This run uses the ASAP7 PDK with modified .lib files. The gates' delay, capacitance and power values were changed, so the results differ from those of the original ASAP7. The other PDK files (.lef, .gds, wire RC) are unchanged.

## config.mk

```make
export PLATFORM = asap7
export DESIGN_NAME = gpu_pixel_writer
export DESIGN_NICKNAME = d
export VERILOG_FILES = /design/src/rtl/gpu_pixel_writer.sv
export SDC_FILE = /design/constraint.sdc
export NUM_CORES = 1
export LEC_CHECK = 0
export BC_NLDM_LIB_FILES = /design/modified/asap7sc7p5t_AO_RVT_FF_nldm_211120.lib /design/modified/asap7sc7p5t_INVBUF_RVT_FF_nldm_220122.lib /design/modified/asap7sc7p5t_OA_RVT_FF_nldm_211120.lib /design/modified/asap7sc7p5t_SIMPLE_RVT_FF_nldm_211120.lib /design/modified/asap7sc7p5t_SEQ_RVT_FF_nldm_220123.lib
export BUFFER_PORTS_ARGS = -buffer_cell BUFx2_ASAP7_75t_R
export CAP_MARGIN = 20
export CELL_PAD_IN_SITES_DETAIL_PLACEMENT = 1
export CELL_PAD_IN_SITES_GLOBAL_PLACEMENT = 2
export CORE_UTILIZATION = 26
export CORNER = BC
export CTS_CLUSTER_SIZE = 8
export DETAILED_ROUTE_END_ITERATION = 16
export PLACE_DENSITY_LB_ADDON = 0.25
export SYNTH_ARGS = -nofsm -noshare
export SYNTH_HDL_FRONTEND = slang
export SYNTH_SLANG_ARGS = --single-unit
```

## constraint.sdc

```tcl
# times in ps, capacitances in fF
create_clock -name clk -period 620 [get_ports clk]
set_clock_uncertainty 15 [all_clocks]
set_input_delay 124 -clock clk [delete_from_list [all_inputs] [get_ports clk]]
set_output_delay 124 -clock clk [all_outputs]
set_load 1 [all_outputs]
```

## src/rtl/gpu_pixel_writer.sv

```systemverilog
// Pixel sink for the line rasterizer: clips off-screen pixels, buffers the rest in a
// small FIFO and issues one framebuffer write at a time over a req/ack handshake.
module gpu_pixel_writer #(
   parameter int unsigned WIDTH_BITS  = 10,
   parameter int unsigned HEIGHT_BITS = 9,
   parameter int unsigned WIDTH       = 640,
   parameter int unsigned HEIGHT      = 480,
   parameter int unsigned COLOR_BITS  = 24,
   parameter int unsigned ADDR_BITS   = 19,
   parameter int unsigned BASE_ADDR   = 0,
   parameter int unsigned FIFO_DEPTH  = 4
) (
   input  logic                   clk,
   input  logic                   n_rst,
   input  logic                   pix_valid,
   input  logic [WIDTH_BITS-1:0]  pix_x,
   input  logic [HEIGHT_BITS-1:0] pix_y,
   input  logic [COLOR_BITS-1:0]  pix_color,
   output logic                   pix_ready,
   output logic                   mem_wr_req,
   output logic [ADDR_BITS-1:0]   mem_addr,
   output logic [COLOR_BITS-1:0]  mem_wdata,
   input  logic                   mem_wr_ack,
   output logic                   idle,
   output logic [7:0]             drop_count
);

   localparam int unsigned PTR_W = $clog2(FIFO_DEPTH);
   localparam int unsigned CNT_W = PTR_W + 1;

   typedef struct packed {
      logic [WIDTH_BITS-1:0]  x;
      logic [HEIGHT_BITS-1:0] y;
      logic [COLOR_BITS-1:0]  color;
   } entry_t;

   typedef enum logic {S_IDLE, S_REQ} state_t;

   entry_t               fifo_q [FIFO_DEPTH];
   logic [PTR_W-1:0]     wr_ptr_q, rd_ptr_q;
   logic [CNT_W-1:0]     count_q, count_d;
   logic [7:0]           drop_count_q;
   state_t               state_q;
   logic                 mem_wr_req_q;
   logic [ADDR_BITS-1:0] mem_addr_q;
   logic [COLOR_BITS-1:0] mem_wdata_q;

   logic                 fifo_empty, fifo_full;
   logic                 in_range, accept, push, drop, pop;
   entry_t               head;
   logic [ADDR_BITS-1:0] head_addr;

   assign fifo_empty = (count_q == '0);
   assign fifo_full  = (count_q == CNT_W'(FIFO_DEPTH));

   assign in_range = ({1'b0, pix_x} < (WIDTH_BITS + 1)'(WIDTH)) &&
                     ({1'b0, pix_y} < (HEIGHT_BITS + 1)'(HEIGHT));
   assign accept   = pix_valid && !fifo_full;
   assign push     = accept && in_range;
   assign drop     = accept && !in_range;

   // IDLE pops whenever data is present; REQ pops only when the current write is acked.
   assign pop = !fifo_empty && ((state_q == S_IDLE) || mem_wr_ack);

   assign head      = fifo_q[rd_ptr_q];
   assign head_addr = ADDR_BITS'(BASE_ADDR)
                    + ADDR_BITS'(head.y) * ADDR_BITS'(WIDTH)
                    + ADDR_BITS'(head.x);

   assign count_d = count_q + CNT_W'(push) - CNT_W'(pop);

   always_ff @(posedge clk) begin
      if (push) begin
         fifo_q[wr_ptr_q] <= '{x: pix_x, y: pix_y, color: pix_color};
      end
   end

   always_ff @(posedge clk or negedge n_rst) begin
      if (!n_rst) begin
         wr_ptr_q     <= '0;
         rd_ptr_q     <= '0;
         count_q      <= '0;
         drop_count_q <= '0;
      end else begin
         if (push) wr_ptr_q <= wr_ptr_q + 1'b1;
         if (pop)  rd_ptr_q <= rd_ptr_q + 1'b1;
         count_q <= count_d;
         if (drop && (drop_count_q != '1)) drop_count_q <= drop_count_q + 8'd1;
      end
   end

   always_ff @(posedge clk or negedge n_rst) begin
      if (!n_rst) begin
         state_q      <= S_IDLE;
         mem_wr_req_q <= 1'b0;
         mem_addr_q   <= '0;
         mem_wdata_q  <= '0;
      end else begin
         case (state_q)
            S_IDLE: begin
               if (pop) begin
                  mem_wr_req_q <= 1'b1;
                  mem_addr_q   <= head_addr;
                  mem_wdata_q  <= head.color;
                  state_q      <= S_REQ;
               end
            end
            S_REQ: begin
               if (mem_wr_ack) begin
                  if (pop) begin
                     mem_addr_q  <= head_addr;
                     mem_wdata_q <= head.color;
                  end else begin
                     mem_wr_req_q <= 1'b0;
                     state_q      <= S_IDLE;
                  end
               end
            end
            default: begin
               mem_wr_req_q <= 1'b0;
               state_q      <= S_IDLE;
            end
         endcase
      end
   end

   assign pix_ready  = !fifo_full;
   assign mem_wr_req = mem_wr_req_q;
   assign mem_addr   = mem_addr_q;
   assign mem_wdata  = mem_wdata_q;
   assign idle       = (state_q == S_IDLE) && fifo_empty;
   assign drop_count = drop_count_q;

endmodule

```

## asap7_excerpts/config.mk

```make
# From asap7/config.mk (excerpt)
# A value set with ?= is a default, which the design's own settings replace.
export DONT_USE_CELLS          = *x1p*_ASAP7* *xp*_ASAP7*
export DONT_USE_CELLS          += SDF* ICG*
export MIN_ROUTING_LAYER       ?= M2
export MIN_CLK_ROUTING_LAYER   ?= M4
export MAX_ROUTING_LAYER       ?= M7
```

## asap7_excerpts/tech.lef

```lef
# From asap7/lef/asap7_tech_1x_201209.lef (excerpt)
LAYER M1
  TYPE ROUTING ;
  DIRECTION VERTICAL ;
  PITCH 0.036 ;
  WIDTH 0.018 ;
END M1
LAYER M2
  TYPE ROUTING ;
  DIRECTION HORIZONTAL ;
  WIDTH 0.018 ;
  PITCH 0.045 0.036 ;
END M2
LAYER M3
  TYPE ROUTING ;
  DIRECTION VERTICAL ;
  PITCH 0.036 ;
  WIDTH 0.018 ;
END M3
LAYER M4
  TYPE ROUTING ;
  DIRECTION HORIZONTAL ;
  PITCH 0.048 ;
  WIDTH 0.024 ;
END M4
LAYER M5
  TYPE ROUTING ;
  DIRECTION VERTICAL ;
  PITCH 0.048 ;
  WIDTH 0.024 ;
END M5
LAYER M6
  TYPE ROUTING ;
  DIRECTION HORIZONTAL ;
  PITCH 0.064 ;
  WIDTH 0.032 ;
END M6
LAYER M7
  TYPE ROUTING ;
  DIRECTION VERTICAL ;
  PITCH 0.064 ;
  WIDTH 0.032 ;
  TYPE ROUTING ;
  DIRECTION VERTICAL ;
END M7
# From asap7/lef/asap7sc7p5t_28_R_1x_220121a.lef (excerpt)
SITE asap7sc7p5t
  CLASS CORE ;
  SIZE 0.054 BY 0.270 ;
END asap7sc7p5t
```

## asap7_excerpts/setRC.tcl

```tcl
# From asap7/setRC.tcl (excerpt)
# Resistance in kohm and capacitance in fF, per um of wire. Final timing uses extracted values instead.
set_layer_rc -layer M2 -resistance 4.62311E-02 -capacitance 1.84542E-01
set_layer_rc -layer M3 -resistance 3.63251E-02 -capacitance 1.53955E-01
set_layer_rc -layer M4 -resistance 2.03083E-02 -capacitance 1.89434E-01
set_layer_rc -layer M5 -resistance 1.93005E-02 -capacitance 1.71593E-01
set_layer_rc -layer M6 -resistance 1.18619E-02 -capacitance 1.76146E-01
set_layer_rc -layer M7 -resistance 1.25311E-02 -capacitance 1.47030E-01
set_wire_rc -signal -resistance 3.23151E-02 -capacitance 1.73323E-01
set_wire_rc -clock -resistance 5.13971E-02 -capacitance 1.44549E-01
```

## asap7_excerpts/modified/cells.lib

```liberty
/* modified .lib: these are not the original PDK's values */
/* An excerpt, not the whole library; the values are the modified ones that the flow read. Cells:
   for some kinds of gate, the type with the most instances after synthesis (run 1). Some cells of
   the worst setup path after layout (run 1) are included. Delay tables are given for some arcs of
   that path, cut to the rows and columns near its slews and loads. Of an arc's conditions, only
   those that set its delay on the path are kept. The other tables are samples, cut to their first
   index points. Units and nominal conditions, the same in each file, are given once. Other cells,
   attributes and tables are omitted. */
/* /design/modified/asap7sc7p5t_AO_RVT_FF_nldm_211120.lib (modified) */
library (asap7sc7p5t_AO_RVT_FF_nldm_211120) {
  delay_model : table_lookup;
  capacitive_load_unit (1,ff);
  leakage_power_unit : "1pW";
  time_unit : "1ps";
  voltage_unit : "1V";
  nom_voltage : 0.77;
  lu_table_template (delay_template_7x7_x1) {
    variable_1 : input_net_transition;
    variable_2 : total_output_net_capacitance;
  }
  power_lut_template (power_template_7x7_x1) {
    variable_1 : input_transition_time;
    variable_2 : total_output_net_capacitance;
  }
  cell (AO21x1_ASAP7_75t_R) {
    area : 0.08748;
    leakage_power () {
      value : 100.879;
    }
    pin (Y) {
      direction : output;
      function : "(A1 * A2) + (B)";
      internal_power () {
        related_pin : "B";
        when : "(!A1 * !A2)";
        rise_power (power_template_7x7_x1) {
          index_1 ("5, 10");
          index_2 ("0.72, 1.44");
          values ( \
            "0.146984, 0.153899", \
            "0.139927, 0.145617" \
          );
        }
      }
    }
    pin (A1) {
      direction : input;
      capacitance : 0.508407;
    }
    pin (A2) {
      direction : input;
      capacitance : 0.520022;
    }
    pin (B) {
      direction : input;
      capacitance : 0.52026;
    }
  }
  cell (AO31x2_ASAP7_75t_R) {
    area : 0.23328;
    pin (Y) {
      direction : output;
      function : "(A1 * A2 * A3) + (B)";
      timing () {
        related_pin : "A3";
        timing_sense : positive_unate;
        timing_type : combinational;
        cell_rise (delay_template_7x7_x1) {
          index_1 ("5, 10, 20");
          index_2 ("1.44, 2.88");
          values ( \
            "26.542, 30.809", \
            "27.7437, 32.0012", \
            "29.7489, 34.0254" \
          );
        }
      }
    }
    pin (A1) {
      direction : input;
      capacitance : 1.01402;
    }
    pin (A2) {
      direction : input;
      capacitance : 0.949289;
    }
    pin (A3) {
      direction : input;
      capacitance : 0.941032;
    }
    pin (B) {
      direction : input;
      capacitance : 0.816696;
    }
  }
}
/* /design/modified/asap7sc7p5t_INVBUF_RVT_FF_nldm_220122.lib (modified) */
library (asap7sc7p5t_INVBUF_RVT_FF_nldm_211120) {
  lu_table_template (delay_template_7x7_x1) {
    variable_1 : input_net_transition;
    variable_2 : total_output_net_capacitance;
  }
  cell (BUFx2_ASAP7_75t_R) {
    area : 0.0729;
    leakage_power () {
      value : 107.853;
    }
    pin (Y) {
      direction : output;
      function : "A";
      timing () {
        related_pin : "A";
        timing_sense : positive_unate;
        timing_type : combinational;
        cell_rise (delay_template_7x7_x1) {
          index_1 ("5, 10");
          index_2 ("1.44, 2.88");
          values ( \
            "12.7047, 14.9943", \
            "14.2312, 16.5151" \
          );
        }
      }
    }
    pin (A) {
      direction : input;
      capacitance : 0.473174;
    }
  }
  cell (INVx1_ASAP7_75t_R) {
    area : 0.04374;
    leakage_power () {
      value : 21.8529;
    }
    pin (Y) {
      direction : output;
      function : "!A";
      timing () {
        related_pin : "A";
        timing_sense : negative_unate;
        timing_type : combinational;
        cell_rise (delay_template_7x7_x1) {
          index_1 ("10, 20, 40, 80");
          index_2 ("1.44, 2.88, 5.76");
          values ( \
            "14.299, 20.5188, 32.9061", \
            "18.834, 26.2011, 38.595", \
            "25.0795, 34.9483, 49.892", \
            "33.888, 47.0434, 67.1614" \
          );
        }
      }
    }
    pin (A) {
      direction : input;
      capacitance : 0.519624;
    }
  }
}
/* /design/modified/asap7sc7p5t_OA_RVT_FF_nldm_211120.lib (modified) */
library (asap7sc7p5t_OA_RVT_FF_nldm_211120) {
  lu_table_template (delay_template_7x7_x1) {
    variable_1 : input_net_transition;
    variable_2 : total_output_net_capacitance;
  }
  cell (OA211x2_ASAP7_75t_R) {
    area : 0.11664;
    leakage_power () {
      value : 139.535;
    }
    pin (Y) {
      direction : output;
      function : "(A1 * B * C) + (A2 * B * C)";
      timing () {
        related_pin : "A1";
        timing_sense : positive_unate;
        timing_type : combinational;
        cell_rise (delay_template_7x7_x1) {
          index_1 ("5, 10, 20");
          index_2 ("1.44, 2.88, 5.76");
          values ( \
            "21.2949, 24.4679, 29.7084", \
            "22.8566, 25.9243, 31.19", \
            "25.8633, 29.0055, 34.2514" \
          );
        }
      }
    }
    pin (A1) {
      direction : input;
      capacitance : 0.443756;
    }
    pin (A2) {
      direction : input;
      capacitance : 0.467744;
    }
    pin (B) {
      direction : input;
      capacitance : 0.358354;
    }
    pin (C) {
      direction : input;
      capacitance : 0.366754;
    }
  }
}
/* /design/modified/asap7sc7p5t_SIMPLE_RVT_FF_nldm_211120.lib (modified) */
library (asap7sc7p5t_SIMPLE_RVT_FF_nldm_250407) {
  lu_table_template (delay_template_7x7) {
    variable_1 : input_net_transition;
    variable_2 : total_output_net_capacitance;
  }
  power_lut_template (power_template_7x7) {
    variable_1 : input_transition_time;
    variable_2 : total_output_net_capacitance;
  }
  cell (AND2x2_ASAP7_75t_R) {
    area : 0.08748;
    cell_leakage_power : 53.0059;
    leakage_power () {
      value : 53.0059;
    }
    pin (Y) {
      direction : output;
      function : "(A * B)";
    }
    pin (A) {
      direction : input;
      capacitance : 0.492008;
    }
    pin (B) {
      direction : input;
      capacitance : 0.502;
    }
  }
  cell (AND4x2_ASAP7_75t_R) {
    area : 0.11664;
    pin (Y) {
      direction : output;
      function : "(A * B * C * D)";
      timing () {
        related_pin : "B";
        timing_sense : positive_unate;
        timing_type : combinational;
        cell_rise (delay_template_7x7) {
          index_1 ("10, 20, 40");
          index_2 ("2.88, 5.76");
          values ( \
            "49.518, 58.5154", \
            "52.9082, 61.8978", \
            "59.3482, 68.436" \
          );
        }
      }
    }
    pin (A) {
      direction : input;
      capacitance : 0.571458;
    }
    pin (B) {
      direction : input;
      capacitance : 0.533869;
    }
    pin (C) {
      direction : input;
      capacitance : 0.531889;
    }
    pin (D) {
      direction : input;
      capacitance : 0.547315;
    }
  }
  cell (FAx1_ASAP7_75t_R) {
    area : 0.20412;
    cell_leakage_power : 101.801;
    leakage_power () {
      value : 101.801;
    }
    pin (CON) {
      direction : output;
      function : "(!A * !B) + (!A * !CI) + (!B * !CI)";
      timing () {
        related_pin : "B";
        timing_sense : negative_unate;
        timing_type : combinational;
        when : "(A * !CI)";
        cell_fall (delay_template_7x7) {
          index_1 ("5, 10, 20");
          index_2 ("0.72, 1.44");
          values ( \
            "18.2792, 22.8109", \
            "20.3473, 24.9396", \
            "24.6947, 29.3242" \
          );
        }
      }
    }
    pin (SN) {
      direction : output;
      function : "(A * B * !CI) + (A * !B * CI) + (!A * B * CI) + (!A * !B * !CI)";
    }
    pin (A) {
      direction : input;
      capacitance : 2.06371;
    }
    pin (B) {
      direction : input;
      capacitance : 2.2644;
    }
    pin (CI) {
      direction : input;
      capacitance : 1.6678;
    }
  }
  cell (NAND2x1_ASAP7_75t_R) {
    area : 0.08748;
    cell_leakage_power : 43.0835;
    leakage_power () {
      value : 43.0835;
    }
    pin (Y) {
      direction : output;
      function : "(!A) + (!B)";
      timing () {
        related_pin : "B";
        timing_sense : negative_unate;
        timing_type : combinational;
        cell_fall (delay_template_7x7) {
          index_1 ("10, 20");
          index_2 ("0.72, 1.44");
          values ( \
            "8.76259, 11.3461", \
            "10.6123, 14.0417" \
          );
        }
      }
    }
    pin (A) {
      direction : input;
      capacitance : 1.08977;
    }
    pin (B) {
      direction : input;
      capacitance : 1.09136;
    }
  }
  cell (NOR2x1_ASAP7_75t_R) {
    area : 0.08748;
    cell_leakage_power : 26.6063;
    leakage_power () {
      value : 26.6063;
    }
    pin (Y) {
      direction : output;
      function : "(!A * !B)";
      timing () {
        related_pin : "A";
        timing_sense : negative_unate;
        timing_type : combinational;
        cell_rise (delay_template_7x7) {
          index_1 ("5, 10, 20");
          index_2 ("0.72, 1.44");
          values ( \
            "8.9924, 11.496", \
            "10.6076, 13.1912", \
            "12.6886, 15.7689" \
          );
        }
      }
      internal_power () {
        related_pin : "B";
        rise_power (power_template_7x7) {
          index_1 ("5, 10");
          index_2 ("0.72, 1.44");
          values ( \
            "0.740127, 0.757231", \
            "0.72111, 0.735294" \
          );
        }
      }
    }
    pin (A) {
      direction : input;
      capacitance : 0.795291;
    }
    pin (B) {
      direction : input;
      capacitance : 0.806059;
    }
  }
  cell (OR3x1_ASAP7_75t_R) {
    area : 0.08748;
    cell_leakage_power : 56.0612;
    leakage_power () {
      value : 56.0612;
    }
    pin (Y) {
      direction : output;
      function : "(A) + (B) + (C)";
      timing () {
        related_pin : "A";
        timing_sense : positive_unate;
        timing_type : combinational;
        cell_rise (delay_template_7x7) {
          index_1 ("5, 10, 20");
          index_2 ("0.72, 1.44, 2.88");
          values ( \
            "12.8813, 15.5653, 20.5959", \
            "14.6959, 17.3833, 22.4236", \
            "17.1745, 19.9006, 25.0099" \
          );
        }
      }
    }
    pin (A) {
      direction : input;
      capacitance : 0.607936;
    }
    pin (B) {
      direction : input;
      capacitance : 0.570264;
    }
    pin (C) {
      direction : input;
      capacitance : 0.601029;
    }
  }
  cell (TIEHIx1_ASAP7_75t_R) {
    area : 0.04374;
    cell_leakage_power : 0.657283;
    leakage_power () {
      value : 0.657283;
    }
    pin (H) {
      direction : output;
      function : "1";
    }
  }
  cell (XNOR2x2_ASAP7_75t_R) {
    area : 0.16038;
    cell_leakage_power : 101.881;
    leakage_power () {
      value : 101.881;
    }
    pin (Y) {
      direction : output;
      function : "(A * B) + (!A * !B)";
      timing () {
        related_pin : "A";
        timing_sense : negative_unate;
        timing_type : combinational;
        when : "!B";
        cell_fall (delay_template_7x7) {
          index_1 ("40, 80");
          index_2 ("1.44, 2.88, 5.76");
          values ( \
            "41.5465, 44.9333, 50.5288", \
            "47.4214, 50.8011, 56.4134" \
          );
        }
      }
    }
    pin (A) {
      direction : input;
      capacitance : 0.800858;
    }
    pin (B) {
      direction : input;
      capacitance : 0.750612;
    }
  }
}
/* /design/modified/asap7sc7p5t_SEQ_RVT_FF_nldm_220123.lib (modified) */
library (asap7sc7p5t_SEQ_RVT_FF_nldm_220123) {
  lu_table_template (delay_template_7x7) {
    variable_1 : input_net_transition;
    variable_2 : total_output_net_capacitance;
  }
  power_lut_template (passive_power_template_7x1) {
    variable_1 : input_transition_time;
  }
  cell (DFFASRHQNx1_ASAP7_75t_R) {
    area : 0.37908;
    pin (QN) {
      direction : output;
      function : "IQN";
      timing () {
        related_pin : "CLK";
        timing_sense : non_unate;
        timing_type : rising_edge;
        cell_fall (delay_template_7x7) {
          index_1 ("5, 10");
          index_2 ("5.76, 11.52");
          values ( \
            "67.104, 85.5916", \
            "68.9306, 87.4175" \
          );
        }
      }
    }
    pin (CLK) {
      direction : input;
      capacitance : 0.33208;
    }
    pin (D) {
      direction : input;
      capacitance : 0.411463;
    }
    pin (RESETN) {
      direction : input;
      capacitance : 0.52992;
    }
    pin (SETN) {
      direction : input;
      capacitance : 0.768544;
    }
    ff (IQN,IQNN) {
      clear : "!SETN";
      clocked_on : "CLK";
      next_state : "!D";
      preset : "!RESETN";
    }
  }
  cell (DFFHQNx1_ASAP7_75t_R) {
    area : 0.2916;
    leakage_power () {
      value : 87.4048;
    }
    pin (QN) {
      direction : output;
      function : "IQN";
    }
    pin (CLK) {
      direction : input;
      capacitance : 0.344527;
      internal_power () {
        when : "(!D * !QN)";
        fall_power (passive_power_template_7x1) {
          index_1 ("5, 10");
          values ( \
            "0.722639, 0.716806" \
          );
        }
      }
    }
    pin (D) {
      direction : input;
      capacitance : 0.410091;
    }
    ff (IQN,IQNN) {
      clocked_on : "CLK";
      next_state : "!D";
    }
  }
}
```

(results with the modified .lib)
Use of the excerpt's cells after synthesis (run 1):

Instances and area
* AO21x1: number 190, area 16.621 um^2
* NOR2x1: number 181, area 15.834 um^2
* DFFHQNx1: number 172, area 50.155 um^2
* INVx1: number 101, area 4.418 um^2
* NAND2x1: number 88, area 7.698 um^2
* BUFx2: number 73, area 5.322 um^2
* DFFASRHQNx1: number 60, area 22.745 um^2
* AND2x2: number 46, area 4.024 um^2
* OA211x2: number 38, area 4.432 um^2
* XNOR2x2: number 25, area 4.010 um^2
* OR3x1: number 21, area 1.837 um^2
* FAx1: number 4, area 0.816 um^2
* AND4x2: number 3, area 0.350 um^2
* AO31x2: number 2, area 0.467 um^2
* TIEHIx1: number 1, area 0.044 um^2
* other types (32): number 185, area 22.759 um^2
* total: number 1190, area 161.532 um^2

Cell delays on the worst setup path of the routed design (run 1):

Loads are pin plus wire capacitance. Wire resistance can move a delay away from a plain table lookup.

* kind: register to register
* launch clock arrival: 64.2 ps

Arc by arc
* DFFASRHQNx1: pins CLK -> QN, transitions rise -> fall, input wire delay 0.0 ps, input slew 6.9 ps, fanout 9, output load 8.37 fF, arc delay 75.8 ps
* INVx2: pins A -> Y, transitions fall -> rise, input wire delay 0.8 ps, input slew 65.9 ps, fanout 8, output load 7.72 fF, arc delay 48.1 ps
* AO211x2: pins A1 -> Y, transitions rise -> rise, input wire delay 0.3 ps, input slew 63.2 ps, fanout 2, output load 1.78 fF, arc delay 58.5 ps
* NAND2x1: pins B -> Y, transitions rise -> fall, input wire delay 0.2 ps, input slew 19.0 ps, fanout 2, output load 1.42 fF, arc delay 13.6 ps
* XOR2x2: pins A -> Y, transitions fall -> rise, input wire delay 0.1 ps, input slew 17.4 ps, fanout 1, output load 2.47 fF, arc delay 37.9 ps
* FAx1: pins B -> CON, transitions rise -> fall, input wire delay 0.3 ps, input slew 16.6 ps, fanout 1, output load 0.57 fF, arc delay 22.2 ps
* INVx1: pins A -> Y, transitions fall -> rise, input wire delay 0.0 ps, input slew 30.2 ps, fanout 4, output load 3.15 fF, arc delay 31.8 ps
* XNOR2x2: pins A -> Y, transitions rise -> fall, input wire delay 0.2 ps, input slew 41.8 ps, fanout 1, output load 0.73 fF, arc delay 40.1 ps
* XNOR2x2: pins B -> Y, transitions fall -> rise, input wire delay 0.1 ps, input slew 9.7 ps, fanout 2, output load 1.67 fF, arc delay 29.0 ps
* AND4x2: pins B -> Y, transitions rise -> rise, input wire delay 0.1 ps, input slew 12.8 ps, fanout 4, output load 3.85 fF, arc delay 53.3 ps
* AND5x2: pins E -> Y, transitions rise -> rise, input wire delay 0.4 ps, input slew 34.1 ps, fanout 3, output load 3.02 fF, arc delay 58.8 ps
* AND3x4: pins C -> Y, transitions rise -> rise, input wire delay 0.3 ps, input slew 28.2 ps, fanout 3, output load 3.34 fF, arc delay 41.1 ps
* AO21x1: pins A2 -> Y, transitions rise -> rise, input wire delay 0.3 ps, input slew 19.1 ps, fanout 1, output load 1.02 fF, arc delay 27.8 ps
* AO31x2: pins A3 -> Y, transitions rise -> rise, input wire delay 0.1 ps, input slew 16.7 ps, fanout 1, output load 0.48 fF, arc delay 26.2 ps

* arrival: 631.9 ps
* required time: 651.7 ps
* setup slack: 19.8 ps

(results with the modified .lib)
==> summary.md, run 1 <==
| Metric | Value |
|---|---|
| Slew @ Worst Pin | 176 ps |
| Worst path required time | 652 ps |
| Buffers added on ports | 100 |
| Vias | 10500 |
| HP Class | reg -> reg |
| Max_cap viols | 0 |
| Vias per std cell | 6.88 |
| GR Overflow Total | 0 |
| Crit-path cells | INVx2, AO211x2, NAND2x1, XOR2x2, FAx1, INVx1, XNOR2x2, XNOR2x2, AND4x2, AND5x2, AND3x4, AO21x1, AO31x2 |
| Hold path cells | 1 |
| Drc violations | 0 |
| M3 routed WL | 1.66 mm |
| CTS buffer count | 34 |
| Slew Viols, Final | 0 |
| Ratio of final minimum period to clock period | 96.8% |
| First-pass GRT wire length | 5.73 mm |
| Final Wtd Congestion | 0.515 |
| Main synth FF type | DFFHQNx1 |
| Die W | 26.9 um |
| Syn avg cell area | 0.136 um2 |
| WL M2 | 1.77 mm |
| Gr usage total | 6.28% |
| Worst skew pair latency | 65 ps |
| Rel. slew slack | 45.0% |
| Cells after synthesis | 1190 |
| Post-synthesis sequential area ratio | 45.1% |
| Register-to-Register Path Depth | 13 |
| DP HPWL | 2.34 mm |
| Root Buffer | BUFx8 |
| Vias in the first global route | 10100 |
| Commonest non-fill, non-tap cells in the layout | 190 x AO21x1, 181 x NOR2x1, 172 x DFFHQNx1 |
| Setup crit end kind | flip-flop |
| Flop2flop setup slack | 20 ps |
| Core ar. | 618 um2 |
| Post-Syn Area | 162 um2 |
| CP dominant cell by count | XNOR2x2 |
| Final Net Count | 1375 |
| DRT Pass-1 Iters | 4 |
| I/O pins | 101 |
| Crit path time final | 600 ps |
| Antenna Cells | 0 |
| Avg WL per Cell | 2.47 um |
| H-tree levels | 2 |
| FF+latch count, synth | 232 |
| Post-CTS resize count | 0 |
| CTS max path bufs | 3 |
| Startpoint Class | flip-flop |
| Post-place setup slack | 21.7 ps |
| Fill count | 3213 |
| Die area | 725 um2 |
| DRT iter0 DRCs | 222 |
| CP Max Fanout | 9 |
| Area Overhead vs Synth | 14.9% |
| Clock-pin slew on the worst setup and hold paths | 7 ps |
| Die height | 26.9 um |
| Critical path's slowest cell | DFFASRHQNx1 |
| Reg-to-Reg End | mem_addr[17] |
| Final TNS setup | 0 ps |
| R2R Path Start | rd_ptr_q[0] |
| Row cnt | 92 |
| CP top delay family | simple AND/OR/NAND/NOR gates |
| Setup bufs post-CTS | 0 |
| Share of cells above drive strength 1 | 26.2% |
| Setup ws final | 19.8 ps |
| CP Buf/Inv Count | 2 |
| Final WL | 3.78 mm |
| Hold_ws | 33.5 ps |
| Largest net degree at the start of global routing | 61 |
| Starting density of the core | 26.1% |
| CTS tree | built |
| Post-synthesis async set-or-reset flop share | 25.9% |
| Hold Startpoint | mem_addr[18] |
| Worst path max stage delay | 76 ps |
| Post-DRT Antenna Nets | 0 |
| Synth Warn # | 1 |
| Cts hold-fix bufs | 0 |
| Critical Path AT | 632 ps |
| Max Freq | 1670 MHz |
| Distinct cells, synth | 47 |
| Status | completed |
| Most common cell after layout, fill and taps aside | AO21x1 |
| Worst Setup Path Type | reg -> reg |
| Hold Path End | mem_addr[18] |
| Post-layout util | 30.0% |
| Setup violations, final | 0 |
| RSZ-0062 raised after global routing | no |
| Final hold vios | 0 |
| Sinks on the clock net | 232 |
| WL M4 | 227 um |
## cells by family (layout without fill, tap and decap cells)
| kind of cell | after synthesis | count (layout) | synth area share (%) |
|---|---|---|---|
| AND/OR/NAND/NOR | 397 | 397 | 22.2 |
| AO/OA/AOI/OAI | 338 | 338 | 22.0 |
| flip-flops | 232 | 232 | 45.1 |
| buffers and inverters | 186 | 284 | 6.93 |
| XOR/XNOR | 32 | 32 | 3.20 |
| adder cells (fa/ha/maj) | 4 | 4 | 0.505 |
| other | 1 | 60 | 0.0271 |
## routing by layer
| layer | vias up | share of wire, % | GRT usage, % |
|---|---|---|---|
| M7 | - | 0 | 0 |
| M6 | 0 | 0 | 0 |
| M5 | 2 | 3.5 | 1.71 |
| M4 | 109 | 6.0 | 1.91 |
| M3 | 316 | 44 | 11.7 |
| M2 | 5950 | 47 | 15.5 |
| M1 | 4152 | - | - |
## synth_stat cells (all sizes together) (5+ instances only)
cell type / number / share of area [%]
BUF: 83 / 4.1
AND3: 11 / 0.67
AO21: 191 / 10
NOR2: 181 / 9.8
NAND2: 88 / 4.8
AND2: 46 / 2.5
OA21: 23 / 1.5
AND4: 23 / 1.5
OAI21: 16 / 1.2
XOR2: 7 / 0.71
INV: 103 / 2.8
DFFASRHQN: 60 / 14
AO221: 21 / 1.9
AO211: 5 / 0.72
OR3: 21 / 1.1
OR2: 14 / 0.76
OR4: 5 / 0.32
AOI21: 27 / 1.9
DFFHQN: 172 / 31
XNOR2: 25 / 2.5
OA211: 38 / 2.7
## through the flow
stage / std cells / area, um2
floorplan: 1249 / 164
global placement: 1472 / 173
detailed placement: 1472 / 173
CTS: 1531 / 186
global route: 1531 / 186
finish: 1531 / 186
## worst max path at each step
stage              endpoint  cells after the start         from  slack [ps]
4_1_cts        mem_addr[17]                     13  rd_ptr_q[0]          17
2_1_floorplan  mem_addr[17]                     16  rd_ptr_q[0]          39
3_5_place_dp   mem_addr[17]                     13  rd_ptr_q[0]          22
6_report       mem_addr[17]                     13  rd_ptr_q[0]          20
3_3_place_gp   mem_addr[17]                     13  rd_ptr_q[0]          24
5_1_grt        mem_addr[17]                     15  rd_ptr_q[0]           2
## final cells by class
| cell class | count | area, um2 | area share (%) |
|---|---|---|---|
| multi-input cells | 771 | 77.7 | 41.9 |
| flip-flops and latches | 232 | 72.9 | 39.3 |
| clock buffers | 56 | 11.8 | 6.35 |
| repair buffers | 122 | 9.56 | 5.15 |
| well taps | 184 | 5.37 | 2.89 |
| inverters | 103 | 4.55 | 2.45 |
| tie cells | 60 | 2.62 | 1.41 |
| clock inverters | 3 | 1.09 | 0.589 |
## registers in the layout (all words and copies together) (netlist names)
signal      flops
drop_count      8
wr_ptr_q        2
rd_ptr_q        2
mem_addr       19
count_q         3
state_q         1
fifo_q        172
mem_wr_req      1
mem_wdata      24
Power of run 1 is left out: the tool's default activity adds up to more than one toggle a clock period on the data nets, which glitch-free logic cannot reach.
==> inputs of run 2 (changes only) <==
==> constraint.sdc (replaced) <==
# times in ps, capacitances in fF
create_clock -name clk -period 670 [get_ports clk]
set_clock_uncertainty 15 [all_clocks]
set_input_delay 134 -clock clk [delete_from_list [all_inputs] [get_ports clk]]
set_output_delay 134 -clock clk [all_outputs]
set_load 1 [all_outputs]
(results with the modified .lib)
==> run 2 against run 1 <==
Compared with the run above:
- global-route usage down 0.15 points
- non-clock buffer count fell by 9
- first-iteration DRC count shrank 10%
- core utilization down 0.17 points
- count of clock-buffer cells in the layout unchanged
- via count fell by 1.2%
- register-to-register slack improved by 43 ps
- sequential share of layout area increased by 0.23 points
- die area unchanged
- largest cell class unchanged
==> summary.md, run 2 (synthesized netlist as in run 1, its figures left out) <==
| Metric | Value |
|---|---|
| Fill count | 3231 |
| Starting density of the core | 26.1% |
| Startpoint Class | flip-flop |
| Commonest non-fill, non-tap cells in the layout | 190 x AO21x1, 181 x NOR2x1, 172 x DFFHQNx1 |
| Buffers added on ports | 100 |
| Worst path required time | 700 ps |
| Drc violations | 0 |
| CP top delay family | simple AND/OR/NAND/NOR gates |
| Slew Viols, Final | 0 |
| H-tree levels | 2 |
| CTS max path bufs | 3 |
| Critical Path AT | 637 ps |
| Vias per std cell | 6.83 |
| M3 routed WL | 1.62 mm |
| Ratio of final minimum period to clock period | 90.6% |
| Avg WL per Cell | 2.42 um |
| CP dominant cell by count | XNOR2x2 |
| I/O pins | 101 |
| Hold Startpoint | mem_addr[18] |
| CTS buffer count | 34 |
| Post-DRT Antenna Nets | 0 |
| Worst path max stage delay | 59 ps |
| Die area | 725 um2 |
| Biggest register | fifo_q |
| Final Instance Area | 185 um2 |
| Crit path time final | 607 ps |
| First-pass GRT wire length | 5.60 mm |
| CP Max Fanout | 68 |
| DRT iter0 DRCs | 199 |
| Share of cells above drive strength 1 | 25.7% |
| Worst Setup Path Type | reg -> reg |
| Row cnt | 92 |
| DP HPWL | 2.28 mm |
| Post-DP Area | 172 um2 |
| Final hold vios | 0 |
| Reg-to-Reg End | mem_addr[17] |
| Antenna Cells | 0 |
| Max Freq | 1650 MHz |
| DRT Pass-1 Iters | 4 |
| Critical path depth | 14 |
| HP Class | reg -> reg |
| Worst Setup EP | mem_addr[17] |
| Final TNS setup | 0 ps |
| Root Buffer | BUFx8 |
| Slew @ Worst Pin | 219 ps |
| Die W | 26.9 um |
| Register-to-Register Path Depth | 14 |
| WL M2 | 1.74 mm |
| Post-layout util | 29.8% |
| Critical path's slowest cell | AND5x2 |
| Post-CTS resize count | 0 |
| Setup bufs post-CTS | 0 |
| R2R Path Start | rd_ptr_q[1] |
| Die height | 26.9 um |
| Core ar. | 618 um2 |
| Area Overhead vs Synth | 14.2% |
| Gr usage total | 6.13% |
| RSZ-0062 raised after global routing | no |
| CP Buf/Inv Count | 2 |
| Vias | 10400 |
| Reg area | 72.9 um2 |
| CTS tree | built |
| GR Overflow Total | 0 |
| Setup crit start | rd_ptr_q[1] |
| WL M4 | 184 um |
| Rel. slew slack | 31.6% |
| Final WL | 3.69 mm |
| Most common cell after layout, fill and taps aside | AO21x1 |
| Largest net degree at the start of global routing | 72 |
| Setup violations, final | 0 |
| Status | completed |
| Multi-input logic area | 77.7 um2 |
| Max reg flops | 172 |
| Worst skew pair latency | 64 ps |
| Crit-path cells | BUFx6f, OA211x2, OR2x2, NAND2x1, NOR2x1, FAx1, INVx1, XNOR2x2, XNOR2x2, AND4x2, AND5x2, AND3x4, AO21x1, AO31x2 |
| Final Wtd Congestion | 0.521 |
| Sinks on the clock net | 232 |
| Vias in the first global route | 9948 |
| Clock-pin slew on the worst setup and hold paths | 7 ps |
| Final Net Count | 1366 |
| Max_cap viols | 0 |
| Cts hold-fix bufs | 0 |
| Setup crit end kind | flip-flop |
| Flop2flop setup slack | 63 ps |
==> run 2: cell count changes in the layout (fill, tap and decap cells not counted) <==
cell / delta
BUFx3: -8
CKINVDCx16: -2
CKINVDCx8: +2
BUFx6f: -1
==> run 2: area by class of cell <==
cell class	count	share of cell area [%]
Tie cell	60	1.42
Inverter	103	2.47
Tap cell	184	2.91
Clock inverter	3	0.466
Sequential cell	232	39.5
Clock buffer	56	6.38
Timing Repair Buffer	113	4.72
Multi-Input combinational cell	771	42.1
==> run 2: worst min-delay path by stage <==
stage	endpoint	slack, ps	depth (start not counted)
3_3_place_gp	mem_addr[18]	33	1
5_1_grt	mem_addr[18]	35	1
3_5_place_dp	mem_addr[18]	33	1
2_1_floorplan	mem_addr[18]	31	1
4_1_cts	mem_addr[18]	33	1
6_report	mem_addr[18]	33	1
==> run 2: stage by stage <==
step / instances / hold WS (ps) / setup slack [ps]
global placement: 1463 / 33.0 / 64.9
detailed placement: 1463 / 33.1 / 63.9
global route: 1522 / 34.8 / 44.2
floorplan: 1249 / 31.1 / 88.6
CTS: 1522 / 33.5 / 59.8
finish: 1522 / 33.3 / 63.2
==> run 2: layer usage <==
metal | part of all wire [%] | vias to the layer above | track usage [%]
M7 | 0 | - | 0
M6 | 0 | 0 | 0
M5 | 4.0 | 2 | 2.04
M4 | 5.0 | 98 | 1.59
M3 | 44 | 283 | 11.4
M2 | 47 | 5885 | 15.1
M1 | - | 4134 | -
Power of run 2 is left out for the same reason.
==> inputs of run 3 (changes only) <==
--- a/config.mk
+++ b/config.mk
@@ -5,6 +5,7 @@
 export SDC_FILE = /design/constraint.sdc
 export NUM_CORES = 1
 export LEC_CHECK = 0
+export ABC_AREA = 1
 export BC_NLDM_LIB_FILES = /design/modified/asap7sc7p5t_AO_RVT_FF_nldm_211120.lib /design/modified/asap7sc7p5t_INVBUF_RVT_FF_nldm_220122.lib /design/modified/asap7sc7p5t_OA_RVT_FF_nldm_211120.lib /design/modified/asap7sc7p5t_SIMPLE_RVT_FF_nldm_211120.lib /design/modified/asap7sc7p5t_SEQ_RVT_FF_nldm_220123.lib
 export BUFFER_PORTS_ARGS = -buffer_cell BUFx2_ASAP7_75t_R
 export CAP_MARGIN = 20
(results with the modified .lib)
==> run 3 against run 2 <==
Compared with the run above:
- global-route usage fell by 0.054 points
- largest cell class unchanged
- final area rose by 2.5%
- first-iteration DRC count fell by 22%
- sequential share of layout area fell by 0.95 points
- critical path type unchanged
- hold slack got worse by 6.4 ps
- die area rose by 1.8%
- via count fell by 0.95%
- non-clock buffer count rose by 2
==> summary.md, run 3 <==
| Metric | Value |
|---|---|
| Starting density of the core | 26.4% |
| Post-Syn Area | 165 um2 |
| Final TNS setup | 0 ps |
| Die height | 27.2 um |
| H-tree levels | 2 |
| RSZ-0062 raised after global routing | no |
| Share of cells above drive strength 1 | 26.7% |
| Slew Viols, Final | 0 |
| Final WL | 3.66 mm |
| Main synth FF type | DFFHQNx1 |
| Final Wtd Congestion | 0.530 |
| Crit path time final | 509 ps |
| Worst skew pair latency | 64 ps |
| Drc violations | 0 |
| Post-synth top area cell | DFFHQNx1 |
| Commonest non-fill, non-tap cells in the layout | 172 x DFFHQNx1, 171 x AO21x1, 149 x NAND2x1 |
| Synth top area cells | DFFHQNx1 30%, DFFASRHQNx1 14%, AO21x1 9.1% |
| Clock-pin slew on the worst setup and hold paths | 7 ps |
| Avg WL per Cell | 2.25 um |
| CTS buffer count | 34 |
| Max_cap viols | 0 |
| Uppermost routed layer | M5 |
| Status | completed |
| Row cnt | 92 |
| Setup crit start | rd_ptr_q[0] |
| Hold path cells | 1 |
| Final Net Count | 1431 |
| Cells after synthesis | 1245 |
| Rel. slew slack | 39.6% |
| Register-to-Register Path Depth | 15 |
| Synth Warn # | 1 |
| Largest net degree at the start of global routing | 99 |
| Synth top area share | 30.5% |
| Sinks on the clock net | 232 |
| Flop2flop setup slack | 161 ps |
| Die area | 738 um2 |
| DRT Pass-1 Iters | 4 |
| CTS max path bufs | 3 |
| Die W | 27.2 um |
| Most common cell after layout, fill and taps aside | DFFHQNx1 |
| First-pass GRT wire length | 5.67 mm |
| DRT iter0 DRCs | 155 |
| Ratio of final minimum period to clock period | 76.0% |
| Post-synthesis async set-or-reset flop share | 25.9% |
| Setup crit end kind | flip-flop |
| DP HPWL | 2.32 mm |
| Buffers added on ports | 100 |
| Area Overhead vs Synth | 14.9% |
| WL M4 | 185 um |
| WL M2 | 1.68 mm |
| CP Max Fanout | 24 |
| Worst Setup EP | mem_addr[16] |
| Setup violations, final | 0 |
| Cts hold-fix bufs | 0 |
| GR Overflow Total | 0 |
| Biggest register | fifo_q |
| Max Freq | 1960 MHz |
| Post-CTS resize count | 0 |
| Worst Setup Path Type | reg -> reg |
| Core ar. | 624 um2 |
| Syn avg cell area | 0.132 um2 |
| Reg-to-Reg End | mem_addr[16] |
| Count leader, synth | DFFHQNx1 |
| Worst path required time | 697 ps |
| Post-DRT Antenna Nets | 0 |
| Final hold vios | 0 |
| Distinct cells, synth | 34 |
| Vias in the first global route | 10300 |
| Most frequent cells after synthesis | 172 x DFFHQNx1, 171 x AO21x1, 151 x NAND2x1 |
| I/O pins | 101 |
| Antenna Cells | 0 |
| Max reg flops | 172 |
| Setup bufs post-CTS | 0 |
| Vias per std cell | 6.32 |
| Slew @ Worst Pin | 193 ps |
| Vias | 10300 |
| Gr usage total | 6.08% |
| Startpoint Class | flip-flop |
| Post-layout util | 30.3% |
| Root Buffer | BUFx8 |
| CTS tree | built |
| FF+latch count, synth | 232 |
| Post-synthesis sequential area ratio | 44.3% |
| Critical Path AT | 537 ps |
| R2R Path Start | rd_ptr_q[0] |
| Hold_ws | 26.9 ps |
| M3 routed WL | 1.65 mm |
| HP Class | reg -> reg |
[run 3: changes by cell type in the layout (fill, tap and decap cells not counted), sizes merged, moves of 20 or more]
cell	delta
AO21	-20
AOI21	-25
NOR2	-21
AND4	-23
INV	+47
OAI21	+53
OA21	+114
NAND2	+64
OA211	-38
AND2	-41
OR3	-20
[run 3: logic make-up (layout without fill, tap and decap cells)]
family | Yosys count | count (layout) | synth area share [%]
other cells | 1 | 60 | 0.0266
flops | 232 | 232 | 44.3
xor+xnor | 30 | 30 | 2.98
fa+ha+maj | 4 | 4 | 0.496
buf+inv | 225 | 320 | 7.89
simple gates | 344 | 344 | 19.1
compound gates | 409 | 409 | 25.2
[run 3: metrics by stage]
step	instance area (um2)	setup slack (ps)	cells
global route	189	127	1630
CTS	189	154	1630
global placement	177	165	1575
floorplan	167	183	1304
detailed placement	177	160	1575
finish	189	161	1630
[run 3: layout make-up]
class / count / area (um2)
fill: 3281 / 435
multi-input combinational: 787 / 78.8
tie: 60 / 2.62
inverter: 150 / 6.88
clock buffer: 53 / 11.6
clock inverter: 2 / 0.656
timing repair buffer: 115 / 8.89
sequential: 232 / 72.9
tap: 231 / 6.74
[run 3: critical path, cell delays in order (launching register included)]
cell,delay (ps)
DFFASRHQNx1,50
INVx2,69
AO21x1,38
AO21x1,24
AND2x2,30
NOR2x1,18
FAx1,59
NOR3x1,31
OAI21x1,20
NOR3x1,24
OAI21x1,19
NOR2x2,17
OAI21x1,14
NOR2x2,18
XOR2x1,27
OAI21x1,10
[run 3: metal layers]
metal	up-vias	track usage, %
M6	0	0
M2	5751	14.5
M3	257	11.7
M7	-	0
M4	96	1.63
M1	4199	-
M5	0	1.88
[run 3: how the worst min path moves through the flow]
stage,startpoint,endpoint
4_1_cts,drop_count[7],drop_count[7]
3_5_place_dp,drop_count[7],drop_count[7]
6_report,drop_count[7],drop_count[7]
2_1_floorplan,drop_count[7],drop_count[7]
5_1_grt,drop_count[7],drop_count[7]
3_3_place_gp,drop_count[7],drop_count[7]
Power of run 3 is left out for the same reason.
